**src/rtl/mult_pkg.sv**
```systemverilog
// Purpose : shared state encoding, widths and datapath helpers for the signed multiplier.
// Latency : n/a (package only).
// Backpressure: n/a.
// Contents: state_t FSM encoding, operand/product/BCD widths, iteration counts,
//           abs8() magnitude helper, dd_step() one double-dabble iteration.
package mult_pkg;

  localparam int OPERAND_W  = 8;
  localparam int PRODUCT_W  = 16;
  localparam int BCD_W      = 20;
  localparam int MULT_ITERS = 8;
  localparam int CONV_ITERS = 16;

  typedef enum logic [2:0] {
    ST_IDLE,
    ST_LOAD,
    ST_MULT,
    ST_CONVERT,
    ST_DONE
  } state_t;

  // Unsigned magnitude of a two's-complement operand; -128 maps to 8'h80 (128).
  function automatic logic [OPERAND_W-1:0] abs8(input logic [OPERAND_W-1:0] v);
    return v[OPERAND_W-1] ? (~v + OPERAND_W'(1)) : v;
  endfunction

  // One double-dabble iteration on {bcd digits, binary}: add 3 to every digit
  // >= 5, then shift the whole vector left by one.
  function automatic logic [BCD_W+PRODUCT_W-1:0] dd_step(input logic [BCD_W+PRODUCT_W-1:0] v);
    logic [BCD_W+PRODUCT_W-1:0] t;
    t = v;
    for (int d = 0; d < BCD_W / 4; d++) begin
      if (t[PRODUCT_W + 4*d +: 4] >= 4'd5) begin
        t[PRODUCT_W + 4*d +: 4] = t[PRODUCT_W + 4*d +: 4] + 4'd3;
      end
    end
    return {t[BCD_W+PRODUCT_W-2:0], 1'b0};
  endfunction

endpackage

```
**src/rtl/bin16_to_bcd_seq.sv**
```systemverilog
// Purpose : sequential 16-bit binary to 5-digit BCD converter (double dabble).
// Latency : 16 cycles; first step on the i_start edge, o_done high in the 16th cycle,
//           o_bcd updated on the edge that ends that cycle. No backpressure; i_start
//           is only expected while idle.
// Ports   : clk, rst_n (sync, active-low), i_start, i_bin[15:0] -> o_done, o_bcd[19:0].
module bin16_to_bcd_seq
  import mult_pkg::*;
(
  input  logic                 clk,
  input  logic                 rst_n,
  input  logic                 i_start,
  input  logic [PRODUCT_W-1:0] i_bin,
  output logic                 o_done,
  output logic [BCD_W-1:0]     o_bcd
);

  logic [BCD_W+PRODUCT_W-1:0] r_work;
  logic [BCD_W-1:0]           r_bcd;
  logic [3:0]                 r_cnt;
  logic                       r_busy;
  logic [BCD_W+PRODUCT_W-1:0] w_step;

  // The load and the first iteration share the start edge so that exactly
  // CONV_ITERS edges elapse from start to result.
  assign w_step = dd_step(i_start ? {{BCD_W{1'b0}}, i_bin} : r_work);
  assign o_done = r_busy && (r_cnt == 4'(CONV_ITERS - 1));
  assign o_bcd  = r_bcd;

  always_ff @(posedge clk) begin
    if (!rst_n) begin
      r_work <= '0;
      r_bcd  <= '0;
      r_cnt  <= '0;
      r_busy <= 1'b0;
    end else if (i_start) begin
      r_work <= w_step;
      r_cnt  <= 4'd1;
      r_busy <= 1'b1;
    end else if (r_busy) begin
      r_work <= w_step;
      r_cnt  <= r_cnt + 4'd1;
      if (o_done) begin
        r_busy <= 1'b0;
        r_bcd  <= w_step[BCD_W+PRODUCT_W-1:PRODUCT_W];
      end
    end
  end

endmodule

```
**src/rtl/multiplier_control_unit.sv**
```systemverilog
// Purpose : signed 8x8 shift-add multiplier with sequential BCD conversion of |product|.
// Latency : fixed; busy for 25 cycles after start acceptance, done pulse in cycle 26.
// Backpressure: none; start is accepted only in IDLE and dropped in every other state.
// Ports   : clk, rst_n (sync, active-low), start, multiplicand[7:0], multiplier[7:0]
//           -> busy, done, product[15:0], sign, bcd[19:0], bcd_valid.
module multiplier_control_unit
  import mult_pkg::*;
(
  input  logic                 clk,
  input  logic                 rst_n,
  input  logic                 start,
  input  logic [OPERAND_W-1:0] multiplicand,
  input  logic [OPERAND_W-1:0] multiplier,
  output logic                 busy,
  output logic                 done,
  output logic [PRODUCT_W-1:0] product,
  output logic                 sign,
  output logic [BCD_W-1:0]     bcd,
  output logic                 bcd_valid
);

  state_t                 r_state, w_next;
  logic [OPERAND_W-1:0]   r_a, r_b;
  logic [PRODUCT_W-1:0]   r_mcand;   // multiplicand magnitude, shifted left each step
  logic [OPERAND_W-1:0]   r_mplier;  // multiplier magnitude, shifted right each step
  logic [PRODUCT_W-1:0]   r_acc;
  logic                   r_neg;
  logic [2:0]             r_cnt;
  logic                   r_conv_go;
  logic [PRODUCT_W-1:0]   r_product;
  logic                   r_sign;
  logic                   r_bcd_valid;
  logic                   w_mult_last;
  logic                   w_conv_done;
  logic [BCD_W-1:0]       w_bcd;

  assign w_mult_last = (r_cnt == 3'(MULT_ITERS - 1));

  always_ff @(posedge clk) begin
    if (!rst_n) r_state <= ST_IDLE;
    else        r_state <= w_next;
  end

  always_comb begin
    w_next = r_state;
    busy   = 1'b0;
    done   = 1'b0;
    case (r_state)
      ST_IDLE:    if (start) w_next = ST_LOAD;
      ST_LOAD:    begin busy = 1'b1; w_next = ST_MULT; end
      ST_MULT:    begin busy = 1'b1; if (w_mult_last) w_next = ST_CONVERT; end
      ST_CONVERT: begin busy = 1'b1; if (w_conv_done) w_next = ST_DONE; end
      ST_DONE:    begin done = 1'b1; w_next = ST_IDLE; end
      default:    w_next = ST_IDLE;
    endcase
  end

  always_ff @(posedge clk) begin
    if (!rst_n) begin
      r_a         <= '0;
      r_b         <= '0;
      r_mcand     <= '0;
      r_mplier    <= '0;
      r_acc       <= '0;
      r_neg       <= 1'b0;
      r_cnt       <= '0;
      r_conv_go   <= 1'b0;
      r_product   <= '0;
      r_sign      <= 1'b0;
      r_bcd_valid <= 1'b0;
    end else begin
      r_conv_go <= 1'b0;
      case (r_state)
        ST_IDLE: begin
          if (start) begin
            r_a         <= multiplicand;
            r_b         <= multiplier;
            // Dropped on the accepting edge so it already reads 0 during LOAD.
            r_bcd_valid <= 1'b0;
          end
        end
        ST_LOAD: begin
          r_mcand  <= {{(PRODUCT_W-OPERAND_W){1'b0}}, abs8(r_a)};
          r_mplier <= abs8(r_b);
          r_neg    <= r_a[OPERAND_W-1] ^ r_b[OPERAND_W-1];
          r_acc    <= '0;
          r_cnt    <= '0;
        end
        ST_MULT: begin
          if (r_mplier[0]) r_acc <= r_acc + r_mcand;
          r_mcand  <= r_mcand << 1;
          r_mplier <= r_mplier >> 1;
          r_cnt    <= r_cnt + 3'd1;
          // Converter starts the cycle after the final accumulate lands.
          if (w_mult_last) r_conv_go <= 1'b1;
        end
        ST_CONVERT: begin
          if (w_conv_done) begin
            r_product   <= r_neg ? (~r_acc + PRODUCT_W'(1)) : r_acc;
            r_sign      <= r_neg && (r_acc != '0);  // no negative zero
            r_bcd_valid <= 1'b1;
          end
        end
        default: ;
      endcase
    end
  end

  bin16_to_bcd_seq u_bcd (
    .clk     (clk),
    .rst_n   (rst_n),
    .i_start (r_conv_go),
    .i_bin   (r_acc),
    .o_done  (w_conv_done),
    .o_bcd   (w_bcd)
  );

  assign product   = r_product;
  assign sign      = r_sign;
  assign bcd       = w_bcd;
  assign bcd_valid = r_bcd_valid;

endmodule

```
**config.mk**
```make
export PLATFORM = ihp-sg13g2
export DESIGN_NAME = multiplier_control_unit
export DESIGN_NICKNAME = d
export VERILOG_FILES = /design/src/rtl/mult_pkg.sv /design/src/rtl/bin16_to_bcd_seq.sv /design/src/rtl/multiplier_control_unit.sv
export SDC_FILE = /design/constraint.sdc
export NUM_CORES = 1
export LEC_CHECK = 0
export ABC_AREA = 1
export ABC_CLOCK_PERIOD_IN_PS = 2270
export BUFFER_PORTS_ARGS = -buffer_cell sg13g2_buf_2
export CAP_MARGIN = 20
export CELL_PAD_IN_SITES_DETAIL_PLACEMENT = 2
export CELL_PAD_IN_SITES_GLOBAL_PLACEMENT = 2
export CORE_MARGIN = 22
export CORE_UTILIZATION = 38
export DETAILED_ROUTE_END_ITERATION = 7
export PLACE_DENSITY = 0.89
export SLEW_MARGIN = 20
export SYNTH_ARGS = -nofsm -noshare
export SYNTH_HDL_FRONTEND = slang
export SYNTH_SLANG_ARGS = --single-unit
export TNS_END_PERCENT = 1
```
**constraint.sdc**
```tcl
create_clock -name clk -period 2.27 [get_ports clk]
set_input_delay 0.1135 -clock clk [delete_from_list [all_inputs] [get_ports clk]]
set_output_delay 0.1135 -clock clk [all_outputs]
set_load 0.01 [all_outputs]
```
==> flow_summary.ini, run 1 <==
[power]
finalPower_mw = 7.51
p_clk_share_pct = 40.9
powerDensity_nw_per_um2 = 449
leakagePower_nw = 1180
comb_power_share_pct = 10.2
power_switching_mw = 1.58
peakVddDrop_mv = 10.7
p_sw_share_pct = 21.0
intPower_mw = 5.93
p_seq_share_pct = 49.0

[worst_setup_path]
timing.rr.start = r_acc[0]$_SDFFE_PN0P_
path_cells = inv_1 -> nand4_1 -> nand2_2 -> o21ai_1 -> a21oi_2 -> o21ai_1 -> a21oi_2 -> o21ai_1 -> a21oi_2 -> o21ai_1 -> a21oi_2 -> o21ai_1 -> a21oi_2 -> buf_2 -> xnor2_1 -> a21oi_1
path_buf_inv = 2
cp_top_family = compound AO/OA/AOI/OAI gates
cp.required_ns = 2.51
worstSetupStartpointType = register
worstPathArrival_ns = 2.34
crit_slowest_cell = dfrbpq_1
cp-startpoint = r_acc[0]$_SDFFE_PN0P_
max_stage_delay_ns = 0.21
critPathCaptureType = register
worstSetupPathType = register to register
crit_fanout = 4

[sta]
setup_slack_ns = 0.171
relSlewSlack_pct = 82.1
worst_slew_pin_slew_ns = 0.450
fin_setup_tns_ns = 0
fin_crit_sh_pct = 92.5
fmax_ghz = 0.476
period_needed_ns = 2.10
rsz0062_at_grt = false
slew_viol_final = 0
skew_ns = 0.0167
drv_fanout = 1
hold_viol = 0
setup_viol = 0

[synth]
synth.area.mux_share_pct = 0
yosysSeqAreaShare_pct = 52.6
yosys.area_share.simple_pct = 15.6
synth_ff_type = dfrbpq_1
ys_warn_count = 1
syn_area_um2 = 13200
ys_types = 28
synth-compound-area-share_pct = 21.5
syn_area_per_cell_um2 = 15.4
synth_xor_area_share_pct = 3.84
synth_comb_area_leader = compound AO/OA/AOI/OAI gates
ys_ff_latch = 142
syn_inst = 858

[detailed_routing]
dr.pass1.iters = 4
via_per_inst = 5.73
routed_wirelength_mm = 32.2
route.antenna.remaining_nets = 0
vias = 6607
drt_iter0_drc = 269
wire_per_inst_um = 27.9
drc_errors = 0

[die]
ios = 59
taps = 0
die_x_um = 231
start_util_pct = 38.3
die-area_um2 = 53200
chipHeight_um = 231
rows = 49
coreArea_um2 = 34500

[clock_tree]
root_buffer = buf_8
tritoncts = built
cts_htree_levels = 5
cts-resized-gates = 0
clock_path_buffers = 3
clock_latency_ns = 0.39
cts_sinks = 142
clk_pin_slew_ns = 0.03
cts_buffers = 49

[cells_and_area]
drive_gt1_share_pct = 11.9
fin_cells = 1153
num_antenna_cells = 0
nets = 1160
fillers = 2218
area_growth_pct = 26.5
finalCoreUtilization_pct = 48.5

[min_path]
min_from = rst_n
hold_path_class = input port to register

[global_routing]
grt_max_degree = 17
grt_pass1_vias = 7262
antenna_found_initial = 0
grt_pass1_wl_mm = 50.8
gr-usage-all-layers_pct = 8.11
overflow = 0

[placed_design]
gp_congestion = 0.497
placed_cells = 1072
dp_hpwl_mm = 22.2
numPortBuffers = 58
pre_cts_ws_ns = 0.342

[run_status]
violations = max-fanout violations
outcome = finished, violations left

[flow_run]
drv_cap = 0
-- power by group through the flow --
stage | Combinational [mW] | Clock (mW) | Sequential (mW)
floorplan | 0.489 | 0 | 3.66
CTS | 0.735 | 3.07 | 3.67
detailed placement | 0.698 | 0 | 3.70
global route | 0.853 | 3.23 | 3.69
global placement | 0.676 | 0 | 3.69
finish | 0.764 | 3.07 | 3.68
-- per-stage QoR --
| step | hold slack (ns) | instance area (um2) |
|---|---|---|
| after floorplan | 0.253 | 14300 |
| after global placement | 0.276 | 14900 |
| after detailed placement | 0.281 | 14900 |
| after CTS | 0.0260 | 16700 |
| after global routing | 0.0528 | 16700 |
| final | 0.0593 | 16700 |
-- per-layer routing --
metal / routed length (um) / global-route usage (%) / vias to the layer above / part of all wire (%)
Metal1: - / - / 3444 / -
Metal2: 19500 / 22.8 / 3099 / 61
Metal3: 12200 / 11.0 / 64 / 38
Metal4: 522 / 0.0817 / 0 / 1.6
Metal5: 0 / 0 / - / 0
-- synthesized netlist by cell type (8+ instances only) --
cell type    n  area, um2
a21oi_1    118       1070
a22oi_1     25        271
buf_1       45        327
dfrbpq_1   142       6960
inv_1       84        457
nand2_1    115        835
nand2_2     14        152
nand2b_1    13        118
nand3_1     22        200
nand3b_1    12        152
nor2_1      37        269
nor2b_1     12        109
nor3_1       8       72.6
o21ai_1    141       1280
xnor2_1     25        363
xor2_1      10        145
-- what timing repair did --
action                                  4_1_cts  5_1_grt
setup buffers                                 0        1
endpoints found under the setup margin        0        1
hold buffers                                 17        0
endpoints found under the hold margin        16        0
-- cell usage in the layout, fill, tap and decap left out, types with 2 or more instances in the layout --
master / count
a21o_1: 7
a21oi_1: 118
a21oi_2: 5
a221oi_1: 4
a22oi_1: 25
and2_1: 2
buf_1: 58
buf_16: 16
buf_2: 64
buf_8: 33
dfrbpq_1: 142
dlygate4sd3_1: 17
inv_1: 98
nand2_1: 115
nand2_2: 14
nand2b_1: 13
nand2b_2: 4
nand3_1: 22
nand3b_1: 12
nand4_1: 4
nor2_1: 37
nor2b_1: 12
nor3_1: 8
o21ai_1: 141
or2_1: 3
tiehi: 142
xnor2_1: 25
xor2_1: 10
-- worst min-delay path: stages --
cell     delay, ns
buf_2         0.11
buf_1         0.11
o21ai_1       0.05
a21oi_1       0.03
-- worst paths after layout --
| check | endpoint | slack, ns | cells after the start |
|---|---|---|---|
| max | product[14]$_SDFFE_PN0P_ | 0.17 | 16 |
| min | r_neg$_SDFFE_PN0P_ | 0.06 | 4 |
| max reg2reg | product[14]$_SDFFE_PN0P_ | 0.17 | 16 |
| min reg2reg | u_bcd.o_bcd[19]$_SDFFE_PN0P_ | 0.28 | 2 |
-- registers in the layout (all words and copies together), names as in the netlist, 3 cells and up --
register / cells
product: 16
r_a: 8
r_acc: 16
r_b: 8
r_cnt: 3
r_mcand: 16
r_mplier: 8
r_state: 3
u_bcd.o_bcd: 20
u_bcd.r_cnt: 4
u_bcd.r_work: 35
-- cell families (layout without fill, tap and decap cells) --
family          count (synthesis)  in the layout
compound gates                300            300
flops                         142            142
buf+inv                       133            287
xor+xnor                       35             35
simple gates                  247            247
other cells                     1            142
-- layout make-up --
cell class	instances	area (um2)	share of cell area, %
repair buffers	139	1280	7.65
tie cells	142	1030	6.16
multi-input cells	582	5420	32.4
inverters	85	464	2.78
clock inverters	14	76.2	0.456
flip-flops and latches	142	6960	41.6
clock buffers	49	1500	8.99
Power figures use the tool's default switching activity.
==> inputs of run 2 (changes only) <==
--- a/config.mk
+++ b/config.mk
@@ -11,6 +11,7 @@
 export CAP_MARGIN = 20
 export CELL_PAD_IN_SITES_DETAIL_PLACEMENT = 2
 export CELL_PAD_IN_SITES_GLOBAL_PLACEMENT = 2
+export CORE_ASPECT_RATIO = 2
 export CORE_MARGIN = 22
 export CORE_UTILIZATION = 38
 export DETAILED_ROUTE_END_ITERATION = 7
==> run 2 against run 1 <==
Against the previous run: the flow still finishes with violations (max-fanout violations); via count grew 2.8%; worst setup slack lost 0.026 ns; sequential cell count is the same; critical path depth grew 4; largest cell class unchanged.
==> flow_summary.ini, run 2 (same netlist as run 1, synthesis figures left out) <==
[worst_setup_path]
critPathCapture = r_acc[14]$_SDFFE_PN0P_
crit_fanout = 4
timing.rr.start = r_mcand[0]$_SDFFE_PN0P_
max_stage_delay_ns = 0.23
cp.required_ns = 2.53
timing.reg2reg.setup_slack_ns = 0.14
worstSetupStartpointType = register
crit_slowest_cell = dfrbpq_1
worstPathArrival_ns = 2.38
cpMostUsedCell = nand2_2
cp-startpoint = r_mcand[0]$_SDFFE_PN0P_
rr_endpoint = r_acc[14]$_SDFFE_PN0P_
rr_worst_depth = 20
worstSetupPathType = register to register
critPathCaptureType = register
path_cells = nand2_2 -> o21ai_1 -> nand2_2 -> nand2_2 -> nand2_2 -> nand3_1 -> nand2_1 -> nand2_2 -> nand3b_1 -> nand2b_2 -> nand3b_1 -> nand2b_2 -> nand3_1 -> nand2b_2 -> nand3_1 -> nand2b_2 -> nand2_2 -> nand2b_1 -> nand3_1 -> nand2_1

[sta]
relSlewSlack_pct = 81.8
period_needed_ns = 2.13
drv_fanout = 1
hold_viol = 0
skew_ns = 0.0120
fin_crit_sh_pct = 93.6
hold_ws_ns = 0.0696
fmax_ghz = 0.470
worst_slew_pin_slew_ns = 0.456
slew_viol_final = 0
setup_viol = 0
fin_setup_tns_ns = 0

[cells_and_area]
nets = 1166
largest_register_ffs = 35
fin_cells = 1159
final_cell_mix = 142 x dfrbpq_1, 142 x tiehi, 141 x o21ai_1
seq_area_um2 = 6960
top_register = u_bcd.r_work
fillers = 2257
area_growth_pct = 26.8
num_antenna_cells = 0
multi_input_area_um2 = 5420
postLayoutCellArea_um2 = 16800
drive_gt1_share_pct = 11.5

[global_routing]
overflow = 0
grt_pass1_vias = 7092
antenna_found_initial = 0
grt_pass1_wl_mm = 51.6
grt_max_degree = 17
gr-usage-all-layers_pct = 8.48

[clock_tree]
root_buffer = buf_8
cts-resized-gates = 0
clock_path_buffers = 3
tritoncts = built
cts_sinks = 142
cts_buffers = 49
clock_latency_ns = 0.38
cts_htree_levels = 5
clk_pin_slew_ns = 0.03

[detailed_routing]
vias = 6794
highest_layer = Metal5
route.antenna.remaining_nets = 0
metal2Wirelength_mm = 21.9
drc_errors = 0
dr_wl_metal4_mm = 1.37
dr.pass1.iters = 4
routed_wirelength_mm = 33.5
wl_metal3_mm = 10.3
via_per_inst = 5.86
wire_per_inst_um = 28.9
drt_iter0_drc = 423

[placed_design]
placed_cells = 1077
numPortBuffers = 58
dp_hpwl_mm = 23.5
dpl_cell_area_um2 = 14900
gp_congestion = 0.515

[min_path]
worstHoldPathCells = 3
min_from = start
hold_path_class = input port to register

[die]
taps = 0
die-area_um2 = 54200
rows = 69
start_util_pct = 38.6
die_x_um = 176
coreArea_um2 = 34300
chipHeight_um = 308
ios = 59

[run_status]
violations = max-fanout violations
outcome = finished, violations left

[power]
leakagePower_nw = 1160
peakVddDrop_mv = 14.3
powerDensity_nw_per_um2 = 447
finalPower_mw = 7.49

[flow_run]
drv_cap = 0
run 2: layer usage:
metal	track usage, %	up-vias
Metal1	-	3455
Metal2	26.7	3176
Metal4	0.404	2
Metal3	9.07	161
Metal5	0	-
run 2: how the worst min path moves through the flow:
| stage | to |
|---|---|
| floorplan | r_a[2]$_SDFFE_PN0P_ |
| CTS | r_a[2]$_SDFFE_PN0P_ |
| global route | r_a[2]$_SDFFE_PN0P_ |
| finish | r_a[2]$_SDFFE_PN0P_ |
| global placement | r_a[7]$_SDFFE_PN0P_ |
| detailed placement | u_bcd.o_bcd[19]$_SDFFE_PN0P_ |
run 2: critical path: cells and delay by family (launching register included):
| family | cells | cell delay [ns] |
|---|---|---|
| simple gates | 19 | 1.57 |
| compound gates | 1 | 0.21 |
| flops | 1 | 0.23 |
run 2: stage by stage:
| stage | util [%] | setup WS (ns) |
|---|---|---|
| 2_1_floorplan | - | 0.618 |
| 3_3_place_gp | 43.4 | 0.357 |
| 3_5_place_dp | 43.4 | 0.201 |
| 4_1_cts | 48.9 | 0.169 |
| 5_1_grt | 48.9 | -0.0218 |
| 6_report | 48.9 | 0.145 |
run 2: power breakdown:
part / total, mW / switching [mW] / internal [mW]
Combinational: 0.742 / 0.522 / 0.220
Clock: 3.08 / 0.967 / 2.11
Sequential: 3.68 / 0.0851 / 3.59
Total: 7.49 / 1.57 / 5.92
run 2: repair_timing:
action                                  CTS  global route
setup buffers                             0             1
hold buffers                             18             0
hold endpoints to repair                 17             0
endpoints found under the setup margin    0             1
run 2: cell type report:
cell class	instances	share of cell area, %
repair buffers	145	7.90
tie cells	142	6.14
multi-input cells	582	32.3
inverters	85	2.77
clock buffers	49	8.97
flip-flops and latches	142	41.5
clock inverters	14	0.454
